$ cat src/rtl/fetch_pkg.sv
// fetch_pkg: shared constants and the buffered fetch entry type
package fetch_pkg;
  localparam logic [31:0] RESET_PC_DEFAULT = 32'h0000_0000;
  localparam logic [31:0] INSN_NOP = 32'h0000_0013;
  typedef struct packed {
    logic [31:0] inst;
    logic [31:0] pc;
  } fetch_entry_t;
endpackage

$ cat src/rtl/fetch_buf.sv
// fetch_buf: DEPTH-entry FIFO of fetched {inst, pc} pairs with flush
module fetch_buf
  import fetch_pkg::*;
#(
  parameter int DEPTH = 2
) (
  input  logic                       clk,
  input  logic                       rst,
  input  logic                       push,
  input  fetch_entry_t               push_data,
  input  logic                       pop,
  input  logic                       flush,
  output logic [$clog2(DEPTH+1)-1:0] count,
  output fetch_entry_t               head
);
  localparam int AW = $clog2(DEPTH);
  localparam int CW = $clog2(DEPTH+1);
  fetch_entry_t mem [DEPTH];
  logic [AW-1:0] rd_q, wr_q;
  logic do_pop;
  function automatic logic [AW-1:0] inc(input logic [AW-1:0] p);
    return p == AW'(DEPTH-1) ? '0 : p + AW'(1);
  endfunction
  assign do_pop = pop && count != '0;
  assign head = mem[rd_q];
  always_ff @(posedge clk) begin
    if (rst || flush) begin
      rd_q  <= '0;
      wr_q  <= '0;
      count <= '0;
    end else begin
      if (push) wr_q <= inc(wr_q);
      if (do_pop) rd_q <= inc(rd_q);
      count <= count + CW'(push) - CW'(do_pop);
    end
  end
  always_ff @(posedge clk) begin
    if (rst) mem <= '{default: '0};
    else if (push && !flush) mem[wr_q] <= push_data;
  end
  // a push into a full buffer is only legal when the head leaves in the same cycle
  assert property (@(posedge clk) disable iff (rst)
    !(push && !flush && !do_pop && count == CW'(DEPTH)));
endmodule

$ cat src/rtl/fetch_pc_gen.sv
// fetch_pc_gen: owns the PC, issues imem reads, tracks the in-flight word and feeds decode
module fetch_pc_gen
  import fetch_pkg::*;
#(
  parameter logic [31:0] RESET_PC = RESET_PC_DEFAULT,
  parameter int          DEPTH    = 2
) (
  input  logic        clk,
  input  logic        rst,
  output logic [31:0] o_imem_addr,
  input  logic [31:0] i_imem_data,
  input  logic        i_redirect_valid,
  input  logic [31:0] i_redirect_pc,
  output logic        o_inst_valid,
  output logic [31:0] o_inst,
  output logic [31:0] o_inst_pc,
  input  logic        i_inst_ready,
  output logic        o_fetch_misalign,
  output logic [31:0] o_misalign_pc
);
  localparam int CW = $clog2(DEPTH+1);
  logic [31:0] pc_q, inflight_pc_q;
  logic inflight_q, pop, push, issue, misalign;
  logic [CW-1:0] count;
  logic [CW:0] occ;
  fetch_entry_t head, ret;
  assign pop = o_inst_valid && i_inst_ready;
  assign push = inflight_q && !i_redirect_valid;
  // slots already promised: buffered entries plus the word still in the memory pipe
  assign occ = {1'b0, count} + (CW+1)'(inflight_q) - (CW+1)'(pop);
  assign issue = !i_redirect_valid && occ < (CW+1)'(DEPTH);
  assign misalign = i_redirect_valid && i_redirect_pc[1:0] != 2'b00;
  assign o_imem_addr = {pc_q[31:2], 2'b00};
  assign o_inst_valid = count != '0;
  assign o_inst = head.inst;
  assign o_inst_pc = head.pc;
  assign ret = '{inst: i_imem_data, pc: inflight_pc_q};
  always_ff @(posedge clk) begin
    if (rst) begin
      pc_q             <= RESET_PC;
      inflight_q       <= 1'b0;
      inflight_pc_q    <= '0;
      o_fetch_misalign <= 1'b0;
      o_misalign_pc    <= '0;
    end else begin
      inflight_q       <= issue;
      o_fetch_misalign <= misalign;
      if (misalign) o_misalign_pc <= i_redirect_pc;
      if (i_redirect_valid) pc_q <= {i_redirect_pc[31:2], 2'b00};
      else if (issue) begin
        pc_q          <= pc_q + 32'd4;
        inflight_pc_q <= o_imem_addr;
      end
    end
  end
  fetch_buf #(.DEPTH(DEPTH)) u_buf (
    .clk       (clk),
    .rst       (rst),
    .push      (push),
    .push_data (ret),
    .pop       (pop),
    .flush     (i_redirect_valid),
    .count     (count),
    .head      (head)
  );
endmodule

$ cat config.mk
export PLATFORM = asap7
export DESIGN_NAME = fetch_pc_gen
export DESIGN_NICKNAME = d
export VERILOG_FILES = /design/src/rtl/fetch_pkg.sv /design/src/rtl/fetch_buf.sv /design/src/rtl/fetch_pc_gen.sv
export SDC_FILE = /design/constraint.sdc
export NUM_CORES = 1
export LEC_CHECK = 0
export ABC_AREA = 1
export BUFFER_PORTS_ARGS = -buffer_cell BUFx2_ASAP7_75t_R
export CORE_MARGIN = 1
export CORE_UTILIZATION = 35
export CORNER = TC
export CTS_CLUSTER_SIZE = 24
export DETAILED_ROUTE_END_ITERATION = 16
export SETUP_SLACK_MARGIN = 50.0
export SLEW_MARGIN = 20
export SYNTH_ARGS = -nofsm -noshare
export SYNTH_HDL_FRONTEND = slang
export SYNTH_SLANG_ARGS = --single-unit
export TNS_END_PERCENT = 1
$ cat constraint.sdc
# times in ps, capacitances in fF
create_clock -name clk -period 620 [get_ports clk]
set_clock_uncertainty 5 [all_clocks]
set_input_delay 124 -clock clk [delete_from_list [all_inputs] [get_ports clk]]
set_output_delay 124 -clock clk [all_outputs]
set_load 2 [all_outputs]
==> results.ini, run 1 <==
[sta]
fin_crit_ps = 508
relSlewSlack_pct = 35.7
drv_slew = 0
rsz0062_at_grt = false
max_freq_ghz = 1.97
setup_viol = 0
hold_violations = 0
tightest_slew_ps = 206
finalWorstSetupSlack_ps = 112
fin_crit_sh_pct = 81.9
tns_ps = 0

[drt]
drtIter0Drc = 198
num_vias = 11300
drt-pass1-iter-count = 4
vias_per_cell = 7.13
post-route-drc-count = 0
postRouteAntennaNets = 0
wire_per_inst_um = 2.40
routed_wirelength_mm = 3.81

[final_layout]
num-nets-final = 1494
antenna_cells = 0
nFillCells = 2292
seqCellArea_um2 = 64.8
multi_input_area_um2 = 81.3
layout.cells.non_filler = 1590
area_growth_pct = 10.8
drive_gt1_share_pct = 31.1

[synth]
synthArstFlopShare_pct = 0
syn_area_um2 = 163
postSynthCellCount = 1314
synth_area_leaders = DFFHQNx1, NAND2x1, OA211x2, NOR2x1, INVx1
ys_warn_count = 1
synth_compound_area_share_pct = 24.4
netlist.area_leader.share_pct = 39.7
avgSynthCellArea_um2 = 0.124
synth_cell_type_count = 28
yosysTopAreaCell = DFFHQNx1
synth_common_cells = DFFHQNx1, NAND2x1, INVx1
ys_ff_latch = 222
synth_fa_ha_area_share_pct = 0
yosys.area_share.xor_xnor_pct = 0.984
synth-main-ff-cell = DFFHQNx1
ys_seq_area_share_pct = 39.7
synth.most_common_cell = DFFHQNx1
synth-simple-area-share_pct = 24.4
synth_comb_area_leader = simple AND/OR/NAND/NOR gates

[floorplan]
top_level_ports = 198
die_w_um = 23.6
core-area_um2 = 460
die_area_um2 = 556
die_h_um = 23.6
start_util_pct = 35.4
core.rowCount = 79

[placed_design]
dp_cells = 1565
port_buffers = 193
post-dp-hpwl_mm = 2.69
preCtsSetupSlack_ps = 184
gp_congestion = 0.547

[clock_tree]
h-tree-depth = 1
cts-resized-gates = 0
clock_latency_ps = 85
clk_path_buf_depth = 3
cts_tree = done
cts_setup_buffers = 0
clk_pin_slew_ps = 17
cts.sinks = 222
cts_buffers = 15
root_buffer = BUFx8
cts_hold_buf = 0

[power]
vdd_drop_max_v = 0.00336
power_frac_clock_pct = 36.6
combPwrFrac_pct = 13.2
power_density_nw_per_um2 = 5130
sw_frac_of_total_pct = 26.4
p_leak_uw = 0.160
p_int_uw = 682
p_seq_share_pct = 50.2
p_switching_uw = 244
power_uw = 926

[min_path]
hold_path.class = in2reg
hold_path.startpoint = i_redirect_pc[18]
min_to = o_misalign_pc[18]$_SDFFE_PP0P_
min_path_cells = 2

[critical_path]
rr_endpoint = inflight_pc_q[14]$_SDFFE_PP0P_
slowest_delay_ps = 138
cp_max_fo = 53
crit_type = reg2out
slowest_stage = DFFHQNx3
critPathBufInv = 2
r2r_cells = 6
timing.rr.start = inflight_q$_SDFF_PP0_
end_kind = output port
cp.arrival_ps = 379
worstPathRequired_ps = 491
rrSetupSlack_ps = 234
cp_top_family = flip-flops
startpoint_type = flop
cp_cell_sequence = BUFx6f, NOR2x1, AO21x1, BUFx2

[global_route]
grt_max_degree = 74
grt-ovfl-total = 0
groute.usage.overall_pct = 8.00
grt_pass1_wl_mm = 5.77
grt_pass1_vias = 10400

[job]
drv_cap = 0

[status]
status = completed

[worst max-delay path by stage]
| stage | start | endpoint | slack [ps] | cells after the start |
|---|---|---|---|---|
| 4_1_cts | u_buf.rd_q$_SDFFE_PP0P_ | o_inst_pc[13] | 114 | 4 |
| 2_1_floorplan | i_inst_ready | pc_q[28]$_SDFFE_PP0P_ | 305 | 8 |
| 6_report | u_buf.rd_q$_SDFFE_PP0P_ | o_inst_pc[6] | 112 | 4 |
| 5_1_grt | u_buf.rd_q$_SDFFE_PP0P_ | o_inst_pc[13] | 95 | 4 |
| 3_3_place_gp | i_inst_ready | pc_q[24]$_SDFFE_PP0P_ | 185 | 9 |
| 3_5_place_dp | i_inst_ready | pc_q[23]$_SDFFE_PP0P_ | 184 | 9 |
[through the flow]
step                      instance area, um^2  util (%)  hold slack [ps]
after global placement                    175      38.0             62.9
after CTS                                 180      39.2             55.2
after global routing                      180      39.3             54.9
after detailed placement                  175      38.0             62.0
final                                     180      39.3             59.4
after floorplan                           163         -             56.6
[final cells by class]
type,count,area share (%)
multi-input combinational,793,45.0
clock buffer,19,2.88
tap,158,2.55
tie,4,0.0969
inverter,180,4.39
timing repair buffer,210,8.94
sequential,222,35.9
clock inverter,4,0.218
[power groups by stage]
stage	clock network (uW)	logic, uW	registers [uW]
global placement	0	122	479
CTS	345	123	466
global route	355	129	465
finish	339	122	465
floorplan	0	98.1	470
detailed placement	0	123	479
[routing by layer]
metal | up-vias | GRT usage, % | wire length, um
M1 | 4464 | - | -
M2 | 6175 | 19.7 | 1620
M3 | 563 | 15.3 | 1710
M4 | 136 | 2.36 | 345
M5 | 2 | 1.88 | 136
M6 | 0 | 0 | 2
M7 | - | 0 | 0
[layout by cell type (no fill, tap or decap), types with 5 or more instances in the layout]
cell,n
OA21x2,43
NAND3x1,13
BUFx3,8
OR4x1,32
BUFx2,194
NOR2x1,114
XOR2x2,10
AND2x2,12
INVx1,178
DFFHQNx1,221
OA211x2,125
AND3x1,23
NAND3x2,5
BUFx6f,8
AOI21x1,49
NAND2x1,203
AO21x1,85
BUFx16f,12
OAI21x1,60
[registers in the layout, indices dropped and copies added (netlist names), 2 cells and up]
signal and count:
pc_q 30, u_buf.count 2, inflight_pc_q 30, o_misalign_pc 32, u_buf.mem 124
[logic make-up (layout without fill, tap and decap cells)]
group	count (synthesis)	after routing
other	1	4
AOI/OAI and AO/OA	365	365
and+or+nand+nor	418	418
DFF	222	222
buffers and inverters	298	413
xor gates and xnor gates	10	10
Note: power is estimated with default switching activity, not from simulation.
==> run 2, diff against run 1 <==
==> constraint.sdc (replaced) <==
# times in ps, capacitances in fF
create_clock -name clk -period 430 [get_ports clk]
set_clock_uncertainty 5 [all_clocks]
set_input_delay 86 -clock clk [delete_from_list [all_inputs] [get_ports clk]]
set_output_delay 86 -clock clk [all_outputs]
set_load 2 [all_outputs]
==> run 2 against run 1 <==
  * Setup slack worse by 52 ps
  * Combinational power up 47%
  * Power up 49%
  * Sequential power up 44%
  * Flip-flop and latch count unchanged
  * Critical path type unchanged
  * Critical endpoint is now o_inst[7]
  * Highest routed layer is now M5
==> results.ini, run 2 (synthesized netlist as in run 1, its figures left out) <==
[drt]
vias_per_cell = 7.06  ; -1.0%
wl_m3_mm = 1.78  ; +4.4%
wl_m2_mm = 1.63  ; +0.87%
drt-pass1-iter-count = 4  ; unchanged
drtIter0Drc = 294  ; +48%
num_vias = 11400  ; +0.12%
route.m4.wl_um = 326  ; -5.5%
routed_wirelength_mm = 3.87  ; +1.6%
post-route-drc-count = 0  ; unchanged
wire_per_inst_um = 2.41  ; +0.46%
postRouteAntennaNets = 0  ; unchanged

[sta]
setup_viol = 0  ; unchanged
hold_violations = 0  ; unchanged
drv_slew = 0  ; unchanged
rsz0062_at_grt = false
relSlewSlack_pct = 44.8  ; +9.1 points
max_freq_ghz = 2.71
fin_crit_ps = 369
tns_ps = 0  ; unchanged
tightest_slew_ps = 176  ; -29.2 ps
fin_crit_sh_pct = 85.9

[floorplan]
core.rowCount = 79  ; unchanged
die_w_um = 23.6  ; unchanged
core-area_um2 = 460  ; unchanged
top_level_ports = 198  ; unchanged
start_util_pct = 35.4  ; unchanged
die_h_um = 23.6  ; unchanged
die_area_um2 = 556  ; unchanged

[final_layout]
top_regs = u_buf.mem (124), o_misalign_pc (32)
antenna_cells = 0  ; unchanged
drive_gt1_share_pct = 32.0  ; +0.85 points
final_common_cell = DFFHQNx1
top_register = u_buf.mem
num-nets-final = 1509  ; +1.0%
layout.cells.non_filler = 1608  ; +1.1%
layout_common_cells = DFFHQNx1, NAND2x1, BUFx2, INVx1, OA211x2
area_growth_pct = 12.7
largest_reg_flops = 124  ; unchanged

[power]
p_int_uw = 1020  ; +50%
p_leak_uw = 0.167  ; +4.2%
vdd_drop_max_v = 0.00559  ; +66%
p_switching_uw = 356  ; +46%
p_seq_share_pct = 48.6  ; -1.6 points
combPwrFrac_pct = 13.0  ; -0.2 points
power_density_nw_per_um2 = 7510  ; +46%
sw_frac_of_total_pct = 25.8  ; -0.52 points
power_frac_clock_pct = 38.4  ; +1.8 points

[global_route]
grtUsagem2_pct = 19.9  ; +0.21 points
grt_pass1_wl_mm = 5.80  ; +0.66%
grt_pass1_vias = 10300  ; -0.86%
groute.usage.overall_pct = 8.09  ; +0.088 points
m3_usage_pct = 15.4  ; +0.18 points
use_m4_pct = 2.59  ; +0.24 points
busiest_layer = M2
grt_max_degree = 86  ; +16%
grt-ovfl-total = 0  ; unchanged

[critical_path]
end_kind = output port
timing.rr.start = inflight_q$_SDFF_PP0_
cp_max_fo = 20  ; -62%
cp.arrival_ps = 278  ; -100 ps
worstPathRequired_ps = 339  ; -152 ps
crit_type = reg2out
startpoint_type = flop
rr_endpoint = u_buf.mem[13]$_SDFFE_PP0P_
crit_path_start = u_buf.rd_q$_SDFFE_PP0P_
rrSetupSlack_ps = 91  ; -143 ps
r2r_cells = 5  ; -1

[clock_tree]
cts_tree = done
h-tree-depth = 1  ; unchanged
cts_buffers = 15  ; unchanged
clk_path_buf_depth = 3  ; unchanged
root_buffer = BUFx8
clk_pin_slew_ps = 16  ; about the same
cts.sinks = 222  ; unchanged
clock_latency_ps = 85  ; about the same

[min_path]
min_path_cells = 2  ; unchanged
min_to = o_misalign_pc[18]$_SDFFE_PP0P_
hold_path.startpoint = i_redirect_pc[18]
hold_path.class = in2reg

[placed_design]
dp_cells = 1574  ; +0.58%
gp_congestion = 0.545  ; -0.42%
port_buffers = 193  ; unchanged
post-dp-hpwl_mm = 2.75  ; +2.0%

[status]
status = completed

[job]
drv_cap = 0  ; unchanged

run 2: changes by cell type in the layout (fill, tap and decap cells not counted), moves of 2 or more:
| cell | delta |
|---|---|
| BUFx4f | +2 |
| BUFx12f | +2 |
| BUFx6f | +2 |
| BUFx3 | +6 |
| BUFx10 | +2 |
run 2: worst max path at each step:
stage / endpoint / slack (ps) / cells past startpoint
detailed placement: pc_q[6]$_SDFFE_PP0P_ / 85 / 9
global placement: pc_q[5]$_SDFFE_PP0P_ / 86 / 9
global route: o_inst_pc[23] / 50 / 5
CTS: o_inst[31] / 48 / 4
finish: o_inst[7] / 61 / 5
floorplan: pc_q[28]$_SDFFE_PP0P_ / 153 / 8
run 2: power groups by stage:
stage               logic (uW)  registers, uW  clock network [uW]
global placement           178            690                   0
detailed placement         179            690                   0
floorplan                  141            678                   0
CTS                        180            671                 538
finish                     179            670                 530
global route               189            670                 555
run 2: timing repair:
action | 4_1_cts | 5_1_grt
endpoints found under the hold margin | 0 | 0
gates cloned | 0 | 2
setup buffers | 3 | 3
hold buffers | 0 | 0
setup endpoints to repair | 54 | 48
gates resized for setup | 1 | 8
run 2: critical path: stages, from the launching register on:
cell      delay (ps)
DFFHQNx3          73
BUFx6f            28
BUFx16f           26
NOR2x1            15
AO21x1            20
BUFx2             23
run 2: metrics by stage:
step / util [%] / worst slack [ps] / total power, uW / hold slack (ps) / cell area (um^2)
2_1_floorplan: - / 153 / 819 / 56.6 / 163
3_3_place_gp: 38.2 / 86.0 / 868 / 61.5 / 175
3_5_place_dp: 38.2 / 84.9 / 869 / 61.8 / 176
4_1_cts: 39.7 / 48.5 / 1390 / 17.1 / 183
5_1_grt: 39.9 / 49.9 / 1410 / 16.0 / 184
6_report: 39.9 / 60.5 / 1380 / 20.4 / 184
run 2: area by class of cell:
class                   count  area (um^2)
fillers                  2259          276
inverters                 180         7.93
multi-input cells         793         81.3
flip-flops and latches    222         64.8
clock buffers              22         5.96
repair buffers            225         18.4
tie cells                   4        0.175
well taps                 158         4.61
clock inverters             4        0.437
run 2: routing by layer:
layer / vias to the layer above / share of wire (%)
M1: 4498 / -
M2: 6197 / 42
M3: 529 / 46
M4: 130 / 8.4
M5: 0 / 3.3
M6: 0 / 0
M7: - / 0
==> run 3, diff against run 2 <==
==> constraint.sdc (replaced) <==
# times in ps, capacitances in fF
create_clock -name clk -period 450 [get_ports clk]
set_clock_uncertainty 5 [all_clocks]
set_input_delay 90 -clock clk [delete_from_list [all_inputs] [get_ports clk]]
set_output_delay 90 -clock clk [all_outputs]
set_load 2 [all_outputs]
==> run 3 against run 2 <==
  * Non-clock buffer count is 9 lower
  * Sequential power is 4.3% lower
  * Setup slack worse by 17 ps
  * Clock-buffer cell count is 1 lower
  * Sequential share of layout area is 0.44 points higher
  * Flip-flop and latch count stayed put
  * Final area is 1.2% lower
  * Critical path type unchanged
  * Critical endpoint is now o_inst_pc[11]
  * Highest routed layer unchanged
==> results.ini, run 3 (synthesized netlist as in run 1, its figures left out) <==
[status]
status = completed

[clock_tree]
clock_latency_ps = 87  ; about the same
h-tree-depth = 1  ; unchanged
root_buffer = BUFx8
cts_hold_buf = 0  ; unchanged
cts.sinks = 222  ; unchanged
clk_path_buf_depth = 3  ; unchanged
cts_setup_buffers = 0  ; -3
clk_pin_slew_ps = 15  ; about the same
cts_tree = done
cts_buffers = 15  ; unchanged

[final_layout]
largest_reg_flops = 124  ; unchanged
final_common_cell = DFFHQNx1
stdcell_area_um2 = 181  ; -1.2%
area_growth_pct = 11.3
antenna_cells = 0  ; unchanged
drive_gt1_share_pct = 31.6  ; -0.40 points
layout_common_cells = DFFHQNx1, NAND2x1, BUFx2, INVx1, OA211x2
num-nets-final = 1500  ; -0.60%
top_regs = u_buf.mem (124), o_misalign_pc (32)
top_register = u_buf.mem

[min_path]
min_path_cells = 2  ; unchanged
hold_path.class = in2reg
min_to = o_misalign_pc[2]$_SDFFE_PP0P_
hold_path.startpoint = i_redirect_pc[2]

[sta]
hold_violations = 0  ; unchanged
tightest_slew_ps = 187  ; +10.3 ps
relSlewSlack_pct = 41.6  ; -3.2 points
max_freq_ghz = 2.46
tns_ps = 0  ; unchanged
drv_slew = 0  ; unchanged
rsz0062_at_grt = true
setup_viol = 0  ; unchanged
fin_crit_sh_pct = 90.2
fin_crit_ps = 406

[placed_design]
gp_congestion = 0.543  ; -0.37%
port_buffers = 193  ; unchanged
dpl-instance-area_um2 = 176  ; -0.15%
post-dp-hpwl_mm = 2.71  ; -1.2%

[drt]
wire_per_inst_um = 2.39  ; -0.93%
num_vias = 11300  ; -0.40%
routed_wirelength_mm = 3.81  ; -1.5%
vias_per_cell = 7.08  ; +0.23%
postRouteAntennaNets = 0  ; unchanged
drtIter0Drc = 210  ; -29%
post-route-drc-count = 0  ; unchanged
drt-pass1-iter-count = 4  ; unchanged

[power]
power_density_nw_per_um2 = 6990  ; -6.9%
power_uw = 1270  ; -8.0%
vdd_drop_max_v = 0.00512  ; -8.3%
p_leak_uw = 0.161  ; -3.4%

[global_route]
grt-ovfl-total = 0  ; unchanged
groute.usage.overall_pct = 8.06  ; -0.028 points
grt_max_degree = 83  ; -3.5%
grt_pass1_vias = 10400  ; +1.0%
grt_pass1_wl_mm = 5.78  ; -0.40%

[critical_path]
timing.rr.start = inflight_q$_SDFF_PP0_
worstPathRequired_ps = 355  ; +16 ps
end_kind = output port
crit_path_start = u_buf.rd_q$_SDFFE_PP0P_
r2r_cells = 4  ; -1
cp.arrival_ps = 311  ; +33 ps
rr_endpoint = pc_q[25]$_SDFFE_PP0P_
crit_type = reg2out
startpoint_type = flop
cp_max_fo = 82  ; +310%
rrSetupSlack_ps = 105  ; +13 ps

[floorplan]
die_area_um2 = 556  ; unchanged
top_level_ports = 198  ; unchanged
die_h_um = 23.6  ; unchanged
start_util_pct = 35.4  ; unchanged
core-area_um2 = 460  ; unchanged
core.rowCount = 79  ; unchanged
die_w_um = 23.6  ; unchanged

[job]
drv_cap = 0  ; unchanged

-- run 3: cell count changes in the layout (fill, tap and decap cells not counted), sizes merged --
cell | previous run | this run
BUF | 247 | 237
-- run 3: metrics by stage --
step	setup slack (ps)	hold WS, ps	cells	utilization (%)
floorplan	169	56.6	1317	-
global route	30.8	18.8	1598	39.4
finish	43.9	23.7	1598	39.4
CTS	44.5	20.9	1598	39.4
detailed placement	98.4	62.5	1573	38.2
global placement	99.9	62.7	1571	38.1
-- run 3: what timing repair did --
| action | in CTS | in global routing |
|---|---|---|
| gates resized for setup | 2 | 4 |
| gates cloned | 0 | 0 |
| endpoints found under the setup margin | 56 | 60 |
-- run 3: worst max path at each step --
stage	endpoint	slack (ps)	cells after the start
global route	o_inst_pc[11]	31	4
floorplan	pc_q[28]$_SDFFE_PP0P_	169	8
detailed placement	pc_q[6]$_SDFFE_PP0P_	98	9
global placement	pc_q[25]$_SDFFE_PP0P_	100	7
CTS	o_inst_pc[24]	45	4
finish	o_inst_pc[11]	44	4
-- run 3: critical path, stage by stage, from the launching register on --
cell and delay (ps):
DFFHQNx3 69, BUFx12f 30, NOR2x1 31, AO21x1 28, BUFx2 24
-- run 3: per-layer routing --
| metal | vias up | track usage, % | routed length, um |
|---|---|---|---|
| M1 | 4479 | - | - |
| M2 | 6161 | 19.7 | 1630 |
| M3 | 543 | 15.6 | 1760 |
| M4 | 126 | 2.23 | 293 |
| M5 | 0 | 1.87 | 137 |
| M6 | 0 | 0 | 0 |
| M7 | - | 0 | 0 |
-- run 3: layout make-up --
type,count,area (um^2)
flip-flops and latches,222,64.8
multi-input cells,793,81.3
repair buffers,216,16.9
clock inverters,4,0.423
inverters,180,7.93
tie cells,4,0.175
fillers,2250,278
clock buffers,21,5.12
well taps,158,4.61
-- run 3: where the power goes --
part | switching [uW] | internal [uW]
clock | 217 | 241
sequential | 23.0 | 618
combinational | 95.5 | 73.6
total | 336 | 932
